<file path="src/rtl/frame_cmd_if.sv">
// Byte-stream and loader handshake bundle between the UART front end, the
// frame command scheduler and the SD image loader.
interface frame_cmd_if #(
   parameter int IDX_W = 8
);
   logic [7:0]       rx_data;
   logic             rx_valid;
   logic             rx_ready;
   logic             card_ready;
   logic [IDX_W-1:0] img_count;
   logic             load_req;
   logic [IDX_W-1:0] load_idx;
   logic             load_done;
   logic [IDX_W-1:0] cur_idx;
   logic             slideshow_en;
   logic             cmd_err;

   modport master (
      output rx_data, rx_valid, card_ready, img_count, load_done,
      input  rx_ready, load_req, load_idx, cur_idx, slideshow_en, cmd_err
   );

   modport slave (
      input  rx_data, rx_valid, card_ready, img_count, load_done,
      output rx_ready, load_req, load_idx, cur_idx, slideshow_en, cmd_err
   );
endinterface

</file>
<file path="src/rtl/frame_cmd_sched.sv">
// Picture-frame command scheduler: decodes UART command bytes, tracks the
// current image index, runs the slideshow timer and issues one load at a time.
//
// state  | meaning
// S_BOOT | waiting for card_ready, then loads image 0 if the card has images
// S_IDLE | accepting command bytes, slideshow timer running
// S_ARG  | next byte is the raw index for a goto command
// S_LOAD | load_req held until load_done
module frame_cmd_sched #(
   parameter int IDX_W        = 8,
   parameter int CLK_FREQ     = 4000000,
   parameter int SLIDE_SEC    = 10,
   parameter bit SLIDE_EN_RST = 1'b1
) (
   input logic        clk,
   input logic        rst_n,
   frame_cmd_if.slave bus
);
   localparam logic [31:0] TIMER_TC  = 32'(CLK_FREQ * SLIDE_SEC - 1);
   localparam logic [7:0]  CH_PLUS   = 8'h2B;
   localparam logic [7:0]  CH_MINUS  = 8'h2D;
   localparam logic [7:0]  CH_RELOAD = 8'h72;
   localparam logic [7:0]  CH_GOTO   = 8'h67;
   localparam logic [7:0]  CH_PAUSE  = 8'h70;

   typedef enum logic [1:0] {S_BOOT, S_IDLE, S_ARG, S_LOAD} state_t;

   state_t           state_q;
   logic             load_req_q;
   logic [IDX_W-1:0] load_idx_q;
   logic [IDX_W-1:0] cur_idx_q;
   logic             slide_en_q;
   logic             cmd_err_q;
   logic [31:0]      timer_q;

   logic             rx_acc;
   logic             cnt_nz;
   logic             slide_ok;
   logic             tick_hit;
   logic             arg_ok;
   logic [IDX_W-1:0] idx_inc;
   logic [IDX_W-1:0] idx_plus;
   logic [IDX_W-1:0] idx_minus;
   logic [IDX_W+7:0] arg_wide;
   logic             load_d;
   logic             err_d;
   logic             toggle_d;
   logic [IDX_W-1:0] load_idx_d;

   assign bus.rx_ready     = (state_q == S_IDLE) || (state_q == S_ARG);
   assign bus.load_req     = load_req_q;
   assign bus.load_idx     = load_idx_q;
   assign bus.cur_idx      = cur_idx_q;
   assign bus.slideshow_en = slide_en_q;
   assign bus.cmd_err      = cmd_err_q;

   assign rx_acc    = bus.rx_valid && bus.rx_ready;
   assign cnt_nz    = (bus.img_count != '0);
   assign slide_ok  = (state_q == S_IDLE) && slide_en_q && cnt_nz;
   assign tick_hit  = slide_ok && (timer_q == TIMER_TC);
   assign idx_inc   = cur_idx_q + 1'b1;
   assign idx_plus  = (idx_inc >= bus.img_count) ? '0 : idx_inc;
   assign idx_minus = ((cur_idx_q == '0) || (cur_idx_q >= bus.img_count)) ?
                      bus.img_count - 1'b1 : cur_idx_q - 1'b1;
   // Widened compare also rejects set bits above IDX_W when IDX_W < 8.
   assign arg_wide  = {{IDX_W{1'b0}}, bus.rx_data};
   assign arg_ok    = arg_wide < {8'h00, bus.img_count};

   always_comb begin
      load_d     = 1'b0;
      err_d      = 1'b0;
      toggle_d   = 1'b0;
      load_idx_d = '0;
      case (state_q)
         S_BOOT: load_d = bus.card_ready && cnt_nz;
         S_IDLE: begin
            if (rx_acc) begin
               case (bus.rx_data)
                  CH_PLUS: begin
                     load_d     = cnt_nz;
                     err_d      = !cnt_nz;
                     load_idx_d = idx_plus;
                  end
                  CH_MINUS: begin
                     load_d     = cnt_nz;
                     err_d      = !cnt_nz;
                     load_idx_d = idx_minus;
                  end
                  CH_RELOAD: begin
                     load_d     = cnt_nz;
                     err_d      = !cnt_nz;
                     load_idx_d = cur_idx_q;
                  end
                  CH_GOTO:  ;
                  CH_PAUSE: toggle_d = 1'b1;
                  default:  err_d = 1'b1;
               endcase
            end else if (tick_hit) begin
               load_d     = 1'b1;
               load_idx_d = idx_plus;
            end
         end
         S_ARG: begin
            if (rx_acc) begin
               load_d     = arg_ok;
               err_d      = !arg_ok;
               load_idx_d = arg_wide[IDX_W-1:0];
            end
         end
         default: ;
      endcase
   end

   always_ff @(posedge clk) begin
      if (!rst_n) begin
         state_q    <= S_BOOT;
         load_req_q <= 1'b0;
         load_idx_q <= '0;
         cur_idx_q  <= '0;
         cmd_err_q  <= 1'b0;
         slide_en_q <= SLIDE_EN_RST;
         timer_q    <= '0;
      end else begin
         cmd_err_q <= err_d;
         if (load_d) begin
            load_req_q <= 1'b1;
            load_idx_q <= load_idx_d;
            state_q    <= S_LOAD;
         end
         if (toggle_d) slide_en_q <= !slide_en_q;
         case (state_q)
            S_BOOT: if (bus.card_ready && !cnt_nz) state_q <= S_IDLE;
            S_IDLE: begin
               // A byte on the terminal-count cycle still clears the timer.
               if (slide_ok) timer_q <= tick_hit ? '0 : timer_q + 1'b1;
               if (toggle_d) timer_q <= '0;
               if (rx_acc && (bus.rx_data == CH_GOTO)) state_q <= S_ARG;
            end
            S_ARG: if (rx_acc && !arg_ok) state_q <= S_IDLE;
            S_LOAD: begin
               if (bus.load_done) begin
                  cur_idx_q  <= load_idx_q;
                  load_req_q <= 1'b0;
                  timer_q    <= '0;
                  state_q    <= S_IDLE;
               end
            end
            default: state_q <= S_BOOT;
         endcase
      end
   end
endmodule

</file>
<file path="src/flat_wrapper.sv">
// flat-port wrapper written by rule: the top's interface ports become plain ports
module frame_cmd_sched_flat 
#(
   parameter int IDX_W        = 8,
   parameter int CLK_FREQ     = 4000000,
   parameter int SLIDE_SEC    = 10,
   parameter bit SLIDE_EN_RST = 1'b1
)
  (clk, rst_n, bus_rx_data, bus_rx_valid, bus_card_ready, bus_img_count, bus_load_done, bus_rx_ready, bus_load_req, bus_load_idx, bus_cur_idx, bus_slideshow_en, bus_cmd_err);
  frame_cmd_if #(.IDX_W(IDX_W)) bus_i ();
  input logic clk;
  input logic rst_n;
  input wire logic [$bits(bus_i.rx_data)-1:0] bus_rx_data;
  input wire logic [$bits(bus_i.rx_valid)-1:0] bus_rx_valid;
  input wire logic [$bits(bus_i.card_ready)-1:0] bus_card_ready;
  input wire logic [$bits(bus_i.img_count)-1:0] bus_img_count;
  input wire logic [$bits(bus_i.load_done)-1:0] bus_load_done;
  output wire logic [$bits(bus_i.rx_ready)-1:0] bus_rx_ready;
  output wire logic [$bits(bus_i.load_req)-1:0] bus_load_req;
  output wire logic [$bits(bus_i.load_idx)-1:0] bus_load_idx;
  output wire logic [$bits(bus_i.cur_idx)-1:0] bus_cur_idx;
  output wire logic [$bits(bus_i.slideshow_en)-1:0] bus_slideshow_en;
  output wire logic [$bits(bus_i.cmd_err)-1:0] bus_cmd_err;
  assign bus_i.rx_data = bus_rx_data;
  assign bus_i.rx_valid = bus_rx_valid;
  assign bus_i.card_ready = bus_card_ready;
  assign bus_i.img_count = bus_img_count;
  assign bus_i.load_done = bus_load_done;
  assign bus_rx_ready = bus_i.rx_ready;
  assign bus_load_req = bus_i.load_req;
  assign bus_load_idx = bus_i.load_idx;
  assign bus_cur_idx = bus_i.cur_idx;
  assign bus_slideshow_en = bus_i.slideshow_en;
  assign bus_cmd_err = bus_i.cmd_err;
  frame_cmd_sched #(.IDX_W(IDX_W), .CLK_FREQ(CLK_FREQ), .SLIDE_SEC(SLIDE_SEC), .SLIDE_EN_RST(SLIDE_EN_RST)) u_core (.clk(clk), .rst_n(rst_n), .bus(bus_i));
endmodule
</file>
<file path="config.mk">
export PLATFORM = ihp-sg13g2
export DESIGN_NAME = frame_cmd_sched_flat
export DESIGN_NICKNAME = d
export VERILOG_FILES = /design/src/rtl/frame_cmd_if.sv /design/src/rtl/frame_cmd_sched.sv /design/src/flat_wrapper.sv
export SDC_FILE = /design/constraint.sdc
export NUM_CORES = 1
export LEC_CHECK = 0
export BUFFER_PORTS_ARGS = -buffer_cell sg13g2_buf_2
export CAP_MARGIN = 20
export CORE_ASPECT_RATIO = 0.9
export CORE_MARGIN = 30
export CORE_UTILIZATION = 61
export DETAILED_ROUTE_END_ITERATION = 10
export GPL_ROUTABILITY_DRIVEN = 0
export PLACE_DENSITY = 0.93
export SETUP_SLACK_MARGIN = 0.5
export SLEW_MARGIN = 10
export SYNTH_ARGS = -nofsm -noshare
export SYNTH_HDL_FRONTEND = slang
export SYNTH_SLANG_ARGS = --single-unit
export TNS_END_PERCENT = 10
</file>
<file path="constraint.sdc">
create_clock -name clk -period 4.7 [get_ports clk]
set_input_delay 0.94 -clock clk [delete_from_list [all_inputs] [get_ports clk]]
set_output_delay 0.94 -clock clk [all_outputs]
set_load 0.01 [all_outputs]
</file>
==> results.py, run 1 <==
metrics = {
    "run_status": {
        "status": "finished clean",
    },
    "worst_setup_path": {
        "worstSetupStartpoint": "bus_img_count[4]",
        "r2r_cells": 10,
        "r2r_start": "u_core.state_q[0]",
        "r2r_slack_ps": 2660,
        "cp-endpoint": "u_core.timer_q[21]",
        "critPathCaptureType": "register",
        "required_ps": 4820,
        "crit_type": "input pin to register",
        "cp_data_arrival_time_ps": 2640,
        "rr_endpoint": "u_core.timer_q[29]",
        "cp_max_fo": 8,
        "cp-start-kind": "input pin",
    },
    "logic_synthesis": {
        "synthTopCellsByArea": "dfrbpq_1, o21ai_1, nor2_1, a21oi_1, mux2_1",
        "syn_inst": 546,
        "synth_area_per_cell_um2": 13.6,
        "synth_cell_types": 35,
        "synth_area_leader_cell": "dfrbpq_1",
        "synth_top_area_share_pct": 34.9,
        "synth_area_mm2": 0.00744,
        "yosysSeqAreaShare_pct": 34.9,
        "ys_warn_count": 1,
        "ys_ff_latch": 53,
    },
    "sta": {
        "tns_ps": 0,
        "post-route-min-period_ps": 2520,
        "setup_viol": 0,
        "final.period_utilization_pct": 53.6,
        "slew_violations": 0,
        "hold_viol": 0,
        "finalClockSkew_ps": 7.17,
        "timing.fmax_mhz": 397,
        "rsz0062_at_grt": "no",
        "max_slew_margin_pct": 79.3,
        "tightest_slew_ps": 518,
        "drv_fanout": 0,
    },
    "routing": {
        "wl_metal2_mm": 7.24,
        "drt-total-wl_mm": 15.7,
        "wl_metal3_mm": 7.46,
        "wl_metal4_mm": 1.00,
        "drtIter0Drc": 423,
        "vias": 4210,
        "vias_per_cell": 6.53,
        "postRouteAntennaNets": 0,
        "wl_per_cell_um": 24.4,
        "dr.pass1.iters": 4,
        "remaining_drc_errors": 0,
    },
    "global_route": {
        "track_usage_pct": 7.30,
        "grt_pass1_wl_mm": 25.0,
        "grt_pass1_vias": 4106,
        "grt_max_degree": 9,
        "antenna_found_initial": 0,
        "overflow": 0,
    },
    "clock_network": {
        "path_clk_slew_ps": 50,
        "cts_setup_buffers": 0,
        "cts_buffers": 9,
        "cts_hold_buf": 0,
        "cts_root_buf": "buf_4",
        "htree_levels": 3,
        "cts_tree": "built",
        "ctsResizeCount": 0,
        "clock_path_buffers": 2,
        "cts_sinks": 53,
        "clk_latency_ps": 230,
    },
    "min_path": {
        "min_path_type": "register to register",
        "min_path_cells": 2,
    },
    "power": {
        "p_seq_share_pct": 67.9,
        "p_int_uw": 746,
        "clkPwrFrac_pct": 18.2,
        "switching_share_pct": 19.8,
        "power.leakage_nw": 262,
        "p_sw_uw": 185,
        "p_per_area_mw_per_mm2": 113,
        "power_uw": 932,
        "vdd_drop_max_mv": 2.11,
        "combinationalPowerShare_pct": 13.9,
    },
    "final_layout": {
        "nNetsFinal": 665,
        "drive_above_1_share_pct": 8.99,
        "syn_to_final_growth_pct": 10.6,
        "fin_cells": 645,
        "final_area_mm2": 0.00823,
        "diodes": 0,
    },
    "flow_run": {
        "maxCapViolCount": 0,
    },
    "floorplanning": {
        "tap_cells": 0,
        "die_h_um": 165,
        "initial_core_util_pct": 62.7,
        "io-pin-count": 41,
        "die_width_um": 176,
        "dieArea_mm2": 0.0291,
        "core-area_mm2": 0.0119,
        "rows": 27,
    },
    "place": {
        "io_buffers": 40,
        "place_inst": 633,
        "place_area_mm2": 0.00808,
        "place_hpwl_mm": 12.8,
    },
}
Yosys cell counts:
master / instances
nand3_1: 21
buf_1: 30
mux2_1: 16
xor2_1: 19
nand4_1: 20
a21oi_1: 37
nor4_2: 1
nor4_1: 10
or4_1: 2
nor2_2: 3
a221oi_1: 12
nand3b_1: 4
or3_1: 1
nor3_1: 18
xnor2_1: 19
nor2b_1: 16
buf_8: 3
dfrbpq_1: 53
a22oi_1: 17
o21ai_1: 48
and3_1: 8
or2_1: 4
and2_1: 25
and4_2: 1
nor2_1: 50
nor3_2: 2
tiehi: 1
buf_2: 8
nand2b_1: 21
nor2b_2: 1
a21o_1: 3
and4_1: 5
nand2_1: 37
and3_2: 1
inv_1: 29
power groups by stage:
| stage | registers [mW] | logic (mW) | clock network [mW] |
|---|---|---|---|
| 2_1_floorplan | 0.641 | 0.0870 | 0 |
| 3_3_place_gp | 0.640 | 0.122 | 0 |
| 3_5_place_dp | 0.642 | 0.126 | 0 |
| 4_1_cts | 0.633 | 0.126 | 0.174 |
| 5_1_grt | 0.633 | 0.141 | 0.190 |
| 6_report | 0.633 | 0.129 | 0.170 |
per-stage QoR:
step	hold slack, ps	util [%]	setup WS [ps]
global route	348	69.4	2040
finish	325	69.4	2180
floorplan	297	-	2340
detailed placement	317	68.2	1980
CTS	332	69.4	2240
global placement	312	68.2	2050
how the worst min path moves through the flow:
stage                                 start                 to  slack [ps]
after global placement    u_core.timer_q[7]  u_core.timer_q[7]         310
after global routing      u_core.timer_q[7]  u_core.timer_q[7]         350
after CTS                 u_core.timer_q[7]  u_core.timer_q[7]         330
final                     u_core.timer_q[7]  u_core.timer_q[7]         330
after detailed placement  u_core.timer_q[7]  u_core.timer_q[7]         320
after floorplan           u_core.timer_q[7]  u_core.timer_q[7]         300
flip-flops by register name, indices dropped and copies added (netlist names):
name                     flops
u_core.bus.load_idx          8
u_core.bus.cmd_err           1
u_core.bus.slideshow_en      1
u_core.bus.cur_idx           8
u_core.timer_q              32
u_core.bus.load_req          1
u_core.state_q               2
worst max-delay path, stage by stage:
cell      delay, ps
buf_2            70
buf_1           120
nor4_1          200
nand2_1         180
a221oi_1        250
or2_1           140
buf_1           170
nor2_1          140
and2_1          150
a21o_1          130
a22oi_1          90
nor2_1           40
layer usage:
layer | share of wire [%] | vias up | global-route usage, %
Metal1 | - | 2080 | -
Metal2 | 46 | 1910 | 17.3
Metal3 | 47 | 216 | 12.3
Metal4 | 6.4 | 4 | 0.0783
Metal5 | 0.064 | - | 0
logic make-up (layout without fill, tap and decap cells):
kind of cell,Yosys count,in the layout,synth area share [%]
other cells,1,53,0.0976
xor+xnor,38,38,7.42
simple gates,251,251,31.0
compound gates,117,117,15.7
flops,53,53,34.9
mux,16,16,3.90
buf+inv,70,117,6.98
cell usage in the layout (no fill, tap or decap), types with 4 or more instances in the layout:
cell      instances
a21oi_1          37
a221oi_1         12
a22oi_1          17
and2_1           25
and3_1            8
and4_1            5
buf_1            36
buf_2            40
buf_4             9
dfrbpq_1         53
inv_1            32
mux2_1           16
nand2_1          37
nand2b_1         21
nand3_1          21
nand3b_1          4
nand4_1          20
nor2_1           50
nor2b_1          16
nor3_1           18
nor4_1           10
o21ai_1          48
or2_1             4
tiehi            53
xnor2_1          19
xor2_1           19
final cells by class:
class                      count  area [um^2]
multi-input combinational    422         4320
fill                         588         3630
sequential                    53         2600
timing repair buffer          76          624
tie                           53          385
inverter                      29          158
clock buffer                   9          131
clock inverter                 3         16.3
Note: power is estimated with default switching activity, not from simulation.
==> run 2: changes to the inputs <==
--- a/config.mk
+++ b/config.mk
@@ -9,10 +9,10 @@
 export CAP_MARGIN = 20
 export CORE_ASPECT_RATIO = 0.9
 export CORE_MARGIN = 30
-export CORE_UTILIZATION = 61
+export CORE_UTILIZATION = 55
 export DETAILED_ROUTE_END_ITERATION = 10
 export GPL_ROUTABILITY_DRIVEN = 0
-export PLACE_DENSITY = 0.93
+export PLACE_DENSITY = 0.89
 export SETUP_SLACK_MARGIN = 0.5
 export SLEW_MARGIN = 10
 export SYNTH_ARGS = -nofsm -noshare
==> constraint.sdc (replaced) <==
create_clock -name clk -period 2.22 [get_ports clk]
set_input_delay 0.444 -clock clk [delete_from_list [all_inputs] [get_ports clk]]
set_output_delay 0.444 -clock clk [all_outputs]
set_load 0.01 [all_outputs]
==> run 2 against run 1 <==
Via count increased by 6.2%. Register-to-register slack got worse by 2100 ps. Critical endpoint is now u_core.bus.load_idx[1]. Clock skew up 2.0 ps. Worst hold slack gained 13 ps. Critical path depth is the same. Largest power group unchanged. Combinational power is 140% higher.
==> results.py, run 2 (same netlist as run 1, synthesis figures left out) <==
metrics = {
    "worst_setup_path": {
        "required_ps": 2340,
        "crit_type": "input pin to register",
        "cp-start-kind": "input pin",
        "cp_data_arrival_time_ps": 1810,
        "cp_max_fo": 8,
        "r2r_slack_ps": 530,
        "critPathCaptureType": "register",
    },
    "routing": {
        "postRouteAntennaNets": 0,
        "drtIter0Drc": 333,
        "remaining_drc_errors": 0,
        "drt-total-wl_mm": 17.5,
        "wl_per_cell_um": 25.4,
        "vias": 4473,
        "vias_per_cell": 6.50,
        "dr.pass1.iters": 5,
    },
    "clock_network": {
        "clock_path_buffers": 2,
        "cts_hold_buf": 0,
        "cts_sinks": 53,
        "clk_latency_ps": 240,
        "path_clk_slew_ps": 50,
        "cts_buffers": 9,
        "cts_tree": "built",
        "htree_levels": 3,
        "cts_root_buf": "buf_4",
    },
    "floorplanning": {
        "rows": 29,
        "tap_cells": 0,
        "die_width_um": 183,
        "core-area_mm2": 0.0134,
        "io-pin-count": 41,
        "initial_core_util_pct": 55.7,
        "die_h_um": 170,
        "dieArea_mm2": 0.0311,
    },
    "final_layout": {
        "drive_above_1_share_pct": 16.1,
        "layout_commonest_cell": "buf_1",
        "regMostFlops": "u_core.timer_q",
        "syn_to_final_growth_pct": 18.9,
        "nNetsFinal": 708,
        "largest_register_ffs": 32,
        "layout_common_cells": "buf_1, tiehi, nor2_1, o21ai_1, buf_2",
        "fill_cells": 668,
        "diodes": 0,
    },
    "power": {
        "clkPwrFrac_pct": 17.8,
        "p_per_area_mw_per_mm2": 228,
        "switching_share_pct": 20.2,
        "p_sw_uw": 407,
        "p_seq_share_pct": 66.7,
        "combinationalPowerShare_pct": 15.5,
        "vdd_drop_max_mv": 2.68,
        "p_int_mw": 1.61,
        "power.leakage_nw": 332,
    },
    "sta": {
        "max_slew_margin_pct": 82.5,
        "tns_ps": 0,
        "timing.fmax_mhz": 590,
        "setup_viol": 0,
        "final.period_utilization_pct": 76.4,
        "drv_fanout": 0,
        "finalWorstSetupSlack_ps": 524,
        "post-route-min-period_ps": 1700,
        "rsz0062_at_grt": "yes",
        "tightest_slew_ps": 440,
        "whs_ps": 339,
        "slew_violations": 0,
        "finalClockSkew_ps": 9.14,
        "hold_viol": 0,
    },
    "global_route": {
        "grt_max_degree": 9,
        "track_usage_pct": 7.01,
        "antenna_found_initial": 0,
        "overflow": 0,
        "grt_pass1_vias": 4042,
        "grt_pass1_wl_mm": 25.8,
    },
    "flow_run": {
        "maxCapViolCount": 0,
    },
    "run_status": {
        "status": "finished clean",
    },
    "place": {
        "pre_cts_ws_ps": 159,
        "place_hpwl_mm": 13.2,
        "io_buffers": 40,
    },
    "min_path": {
        "min_path_type": "register to register",
    },
}
-- run 2: area by class of cell --
cell class / count / area (um^2) / area share (%)
clock buffers: 9 / 131 / 1.48
clock inverters: 3 / 16.3 / 0.185
inverters: 29 / 161 / 1.83
multi-input cells: 422 / 4490 / 50.7
flip-flops and latches: 53 / 2610 / 29.5
tie cells: 53 / 385 / 4.35
repair buffers: 119 / 1050 / 11.9
-- run 2: final timing paths --
check	startpoint	to	cells after the start
worst min register to register	u_core.timer_q[17]	u_core.timer_q[17]	2
worst max register to register	u_core.state_q[0]	u_core.bus.load_req	11
worst min-delay path	u_core.timer_q[17]	u_core.timer_q[17]	2
worst max-delay path	bus_img_count[2]	u_core.bus.load_idx[1]	12
-- run 2: worst max-delay path, stage by stage --
cell	delay, ps
buf_2	80
buf_2	110
nor4_2	140
and2_2	160
a21oi_2	40
a22oi_1	170
nand4_1	180
a21oi_2	120
nor2_2	90
buf_8	100
o21ai_1	130
a21oi_2	50
-- run 2: through the flow --
stage / util, % / cells / total power [mW] / area, um^2
CTS: 62.8 / 657 / 1.99 / 8390
finish: 66.2 / 688 / 2.01 / 8850
detailed placement: 60.9 / 636 / 1.63 / 8140
floorplan: - / 598 / 1.55 / 7940
global route: 66.2 / 688 / 2.08 / 8850
global placement: 60.9 / 636 / 1.62 / 8140
-- run 2: metal layers --
metal   track usage, %  vias up  routed length [um]
Metal5               0        -                 114
Metal3            10.2      300                6870
Metal2            18.8     1993                9090
Metal4          0.0721       16                1380
Metal1               -     2164                   -
-- run 2: power groups by stage --
| stage | Combinational (mW) | Sequential, mW | Clock, mW |
|---|---|---|---|
| after floorplan | 0.196 | 1.36 | 0 |
| after global placement | 0.264 | 1.36 | 0 |
| after detailed placement | 0.274 | 1.36 | 0 |
| after CTS | 0.283 | 1.34 | 0.365 |
| after global routing | 0.339 | 1.34 | 0.401 |
| final | 0.312 | 1.34 | 0.358 |
-- run 2: repair_timing --
item | CTS | global route
pin swaps | 7 | 30
endpoints found under the setup margin | 17 | 34
gates cloned | 0 | 0
resized for setup | 8 | 43
setup buffers | 9 | 31
==> run 3: changes to the inputs <==
==> constraint.sdc (replaced) <==
create_clock -name clk -period 1.4 [get_ports clk]
set_input_delay 0.28 -clock clk [delete_from_list [all_inputs] [get_ports clk]]
set_output_delay 0.28 -clock clk [all_outputs]
set_load 0.01 [all_outputs]
==> run 3 against run 2 <==
The run now ends with negative setup slack unresolved. Clock power increased by 84%. Non-clock buffer count is 162 higher. Worst setup slack worse by 990 ps. Core utilization up 15 points. Total power grew 73%. Count of clock-buffer cells in the layout rose by 4. Cell area is 22% higher. Combinational power increased by 120%. Register-to-register slack got worse by 1000 ps. Critical endpoint is now u_core.bus.load_idx[6]. Highest routed layer unchanged.
==> results.py, run 3 (same netlist as run 1, synthesis figures left out) <==
metrics = {
    "run_status": {
        "status": "finished with violations",
        "violations": "negative setup slack",
    },
    "sta": {
        "rsz0062_at_grt": "yes",
        "post-route-min-period_ps": 1870,
        "setup_viol": 39,
        "finalClockSkew_ps": 14.1,
        "max_slew_margin_pct": 88.7,
        "slew_violations": 0,
        "tightest_slew_ps": 284,
        "timing.fmax_mhz": 536,
        "drv_fanout": 0,
        "finalWorstSetupSlack_ps": -467,
        "hold_viol": 0,
        "final.period_utilization_pct": 133,
    },
    "worst_setup_path": {
        "r2r_slack_ps": -470,
        "critical_path_buf_inv_count": 3,
        "cp_cell_sequence": "and4_2 > and4_2 > xnor2_1 > buf_2 > buf_1 > nor2_1 > o21ai_1 > nor3_2 > buf_2 > a221oi_1 > a21oi_1",
        "rr_endpoint": "u_core.bus.load_idx[6]",
        "cp-start-kind": "register",
        "critPathCaptureType": "register",
        "r2r_start": "u_core.bus.cur_idx[3]",
        "cp_data_arrival_time_ps": 1980,
        "cp_slowest_cell": "and4_2",
        "max_stage_delay_ps": 230,
        "required_ps": 1520,
        "r2r_cells": 11,
        "cp_top_family": "simple AND/OR/NAND/NOR gates",
        "cp_max_fo": 3,
        "crit_type": "register to register",
    },
    "global_route": {
        "overflow": 0,
        "grt_pass1_wl_mm": 36.5,
        "grt_pass1_vias": 5314,
        "antenna_found_initial": 0,
        "track_usage_pct": 10.1,
        "grt_max_degree": 9,
    },
    "power": {
        "vdd_drop_max_mv": 6.67,
        "p_per_area_mw_per_mm2": 321,
        "power.leakage_nw": 265,
    },
    "min_path": {
        "min_path_cells": 2,
        "holdCritStartpoint": "rst_n",
        "holdPathEnd": "u_core.bus.slideshow_en",
        "min_path_type": "input pin to register",
    },
    "routing": {
        "dr.pass1.iters": 5,
        "postRouteAntennaNets": 0,
        "wl_metal4_mm": 4.47,
        "drt-total-wl_mm": 26.1,
        "vias": 5871,
        "wl_per_cell_um": 30.5,
        "wl_metal2_mm": 11.3,
        "remaining_drc_errors": 0,
        "vias_per_cell": 6.87,
        "drtIter0Drc": 693,
        "wl_metal3_mm": 10.2,
    },
    "clock_network": {
        "clock_path_buffers": 2,
        "htree_levels": 3,
        "clk_latency_ps": 250,
        "cts_sinks": 53,
        "cts_root_buf": "buf_4",
        "cts_tree": "built",
        "path_clk_slew_ps": 60,
        "cts_buffers": 9,
    },
    "floorplanning": {
        "io-pin-count": 41,
        "dieArea_mm2": 0.0311,
        "die_h_um": 170,
        "rows": 29,
        "core-area_mm2": 0.0134,
        "tap_cells": 0,
        "initial_core_util_pct": 55.7,
        "die_width_um": 183,
    },
    "place": {
        "place_inst": 801,
        "io_buffers": 40,
        "place_area_mm2": 0.00949,
        "place_hpwl_mm": 15.7,
    },
    "final_layout": {
        "largest_register_ffs": 32,
        "nNetsFinal": 870,
        "drive_above_1_share_pct": 23.2,
        "syn_to_final_growth_pct": 45.6,
        "diodes": 0,
        "layout_commonest_cell": "buf_1",
        "fin_cells": 854,
        "fin_util_pct": 81.1,
        "final_area_mm2": 0.0108,
        "fill_cells": 444,
        "regMostFlops": "u_core.timer_q",
        "layout_common_cells": "buf_1, buf_2, tiehi",
    },
    "flow_run": {
        "maxCapViolCount": 0,
    },
}
[run 3: cell types whose count changed in the layout (fill, tap and decap cells not counted), sizes merged]
cell and delta:
buf +166
[run 3: power breakdown]
| part | internal [mW] | switching [mW] | total, mW |
|---|---|---|---|
| combinational | 0.311 | 0.382 | 0.693 |
| clock | 0.277 | 0.381 | 0.657 |
| sequential | 2.10 | 0.0291 | 2.13 |
| total | 2.69 | 0.791 | 3.48 |
[run 3: metrics by stage]
| step | setup TNS, ps | hold WS (ps) | total power, mW | setup slack (ps) |
|---|---|---|---|---|
| after floorplan | -3100 | 297 | 2.47 | -294 |
| after global placement | -8240 | 332 | 2.66 | -248 |
| after detailed placement | -10570 | 338 | 2.68 | -319 |
| after CTS | -2730 | 237 | 3.35 | -196 |
| after global routing | -11110 | 236 | 3.57 | -518 |
| final | -8280 | 262 | 3.48 | -467 |
[run 3: final cells by class]
cell class                 count  area [um^2]  area share (%)
clock buffer                  13          160            1.47
clock inverter                 3         16.3           0.151
inverter                      29          167            1.54
multi-input combinational    422         4590            42.4
sequential                    53         2620            24.2
tie                           53          385            3.55
timing repair buffer         281         2890            26.7
[run 3: worst max-delay path by stage]
stage / start / end / slack, ps / cells past startpoint
finish: u_core.bus.cur_idx[3] / u_core.bus.load_idx[6] / -470 / 11
global route: u_core.bus.cur_idx[0] / u_core.bus.load_idx[6] / -520 / 11
CTS: u_core.timer_q[4] / u_core.timer_q[31] / -200 / 9
detailed placement: bus_img_count[2] / u_core.bus.load_idx[4] / -320 / 11
global placement: bus_img_count[2] / u_core.timer_q[21] / -250 / 10
floorplan: u_core.timer_q[0] / u_core.timer_q[31] / -290 / 11
[run 3: routing by layer]
| layer | GRT usage [%] | vias to the layer above | share of wire, % |
|---|---|---|---|
| Metal3 | 14.2 | 652 | 39 |
| Metal4 | 2.47 | 30 | 17 |
| Metal1 | - | 2507 | - |
| Metal5 | 0 | - | 0.51 |
| Metal2 | 25.6 | 2682 | 43 |
[run 3: repair_timing]
item / 4_1_cts / 5_1_grt
pin swaps: 57 / 40
setup endpoints to repair: 61 / 66
resized for setup: 83 / 53
cloned: 0 / 0
setup buffers: 17 / 20
hold buffers: 0 / 0
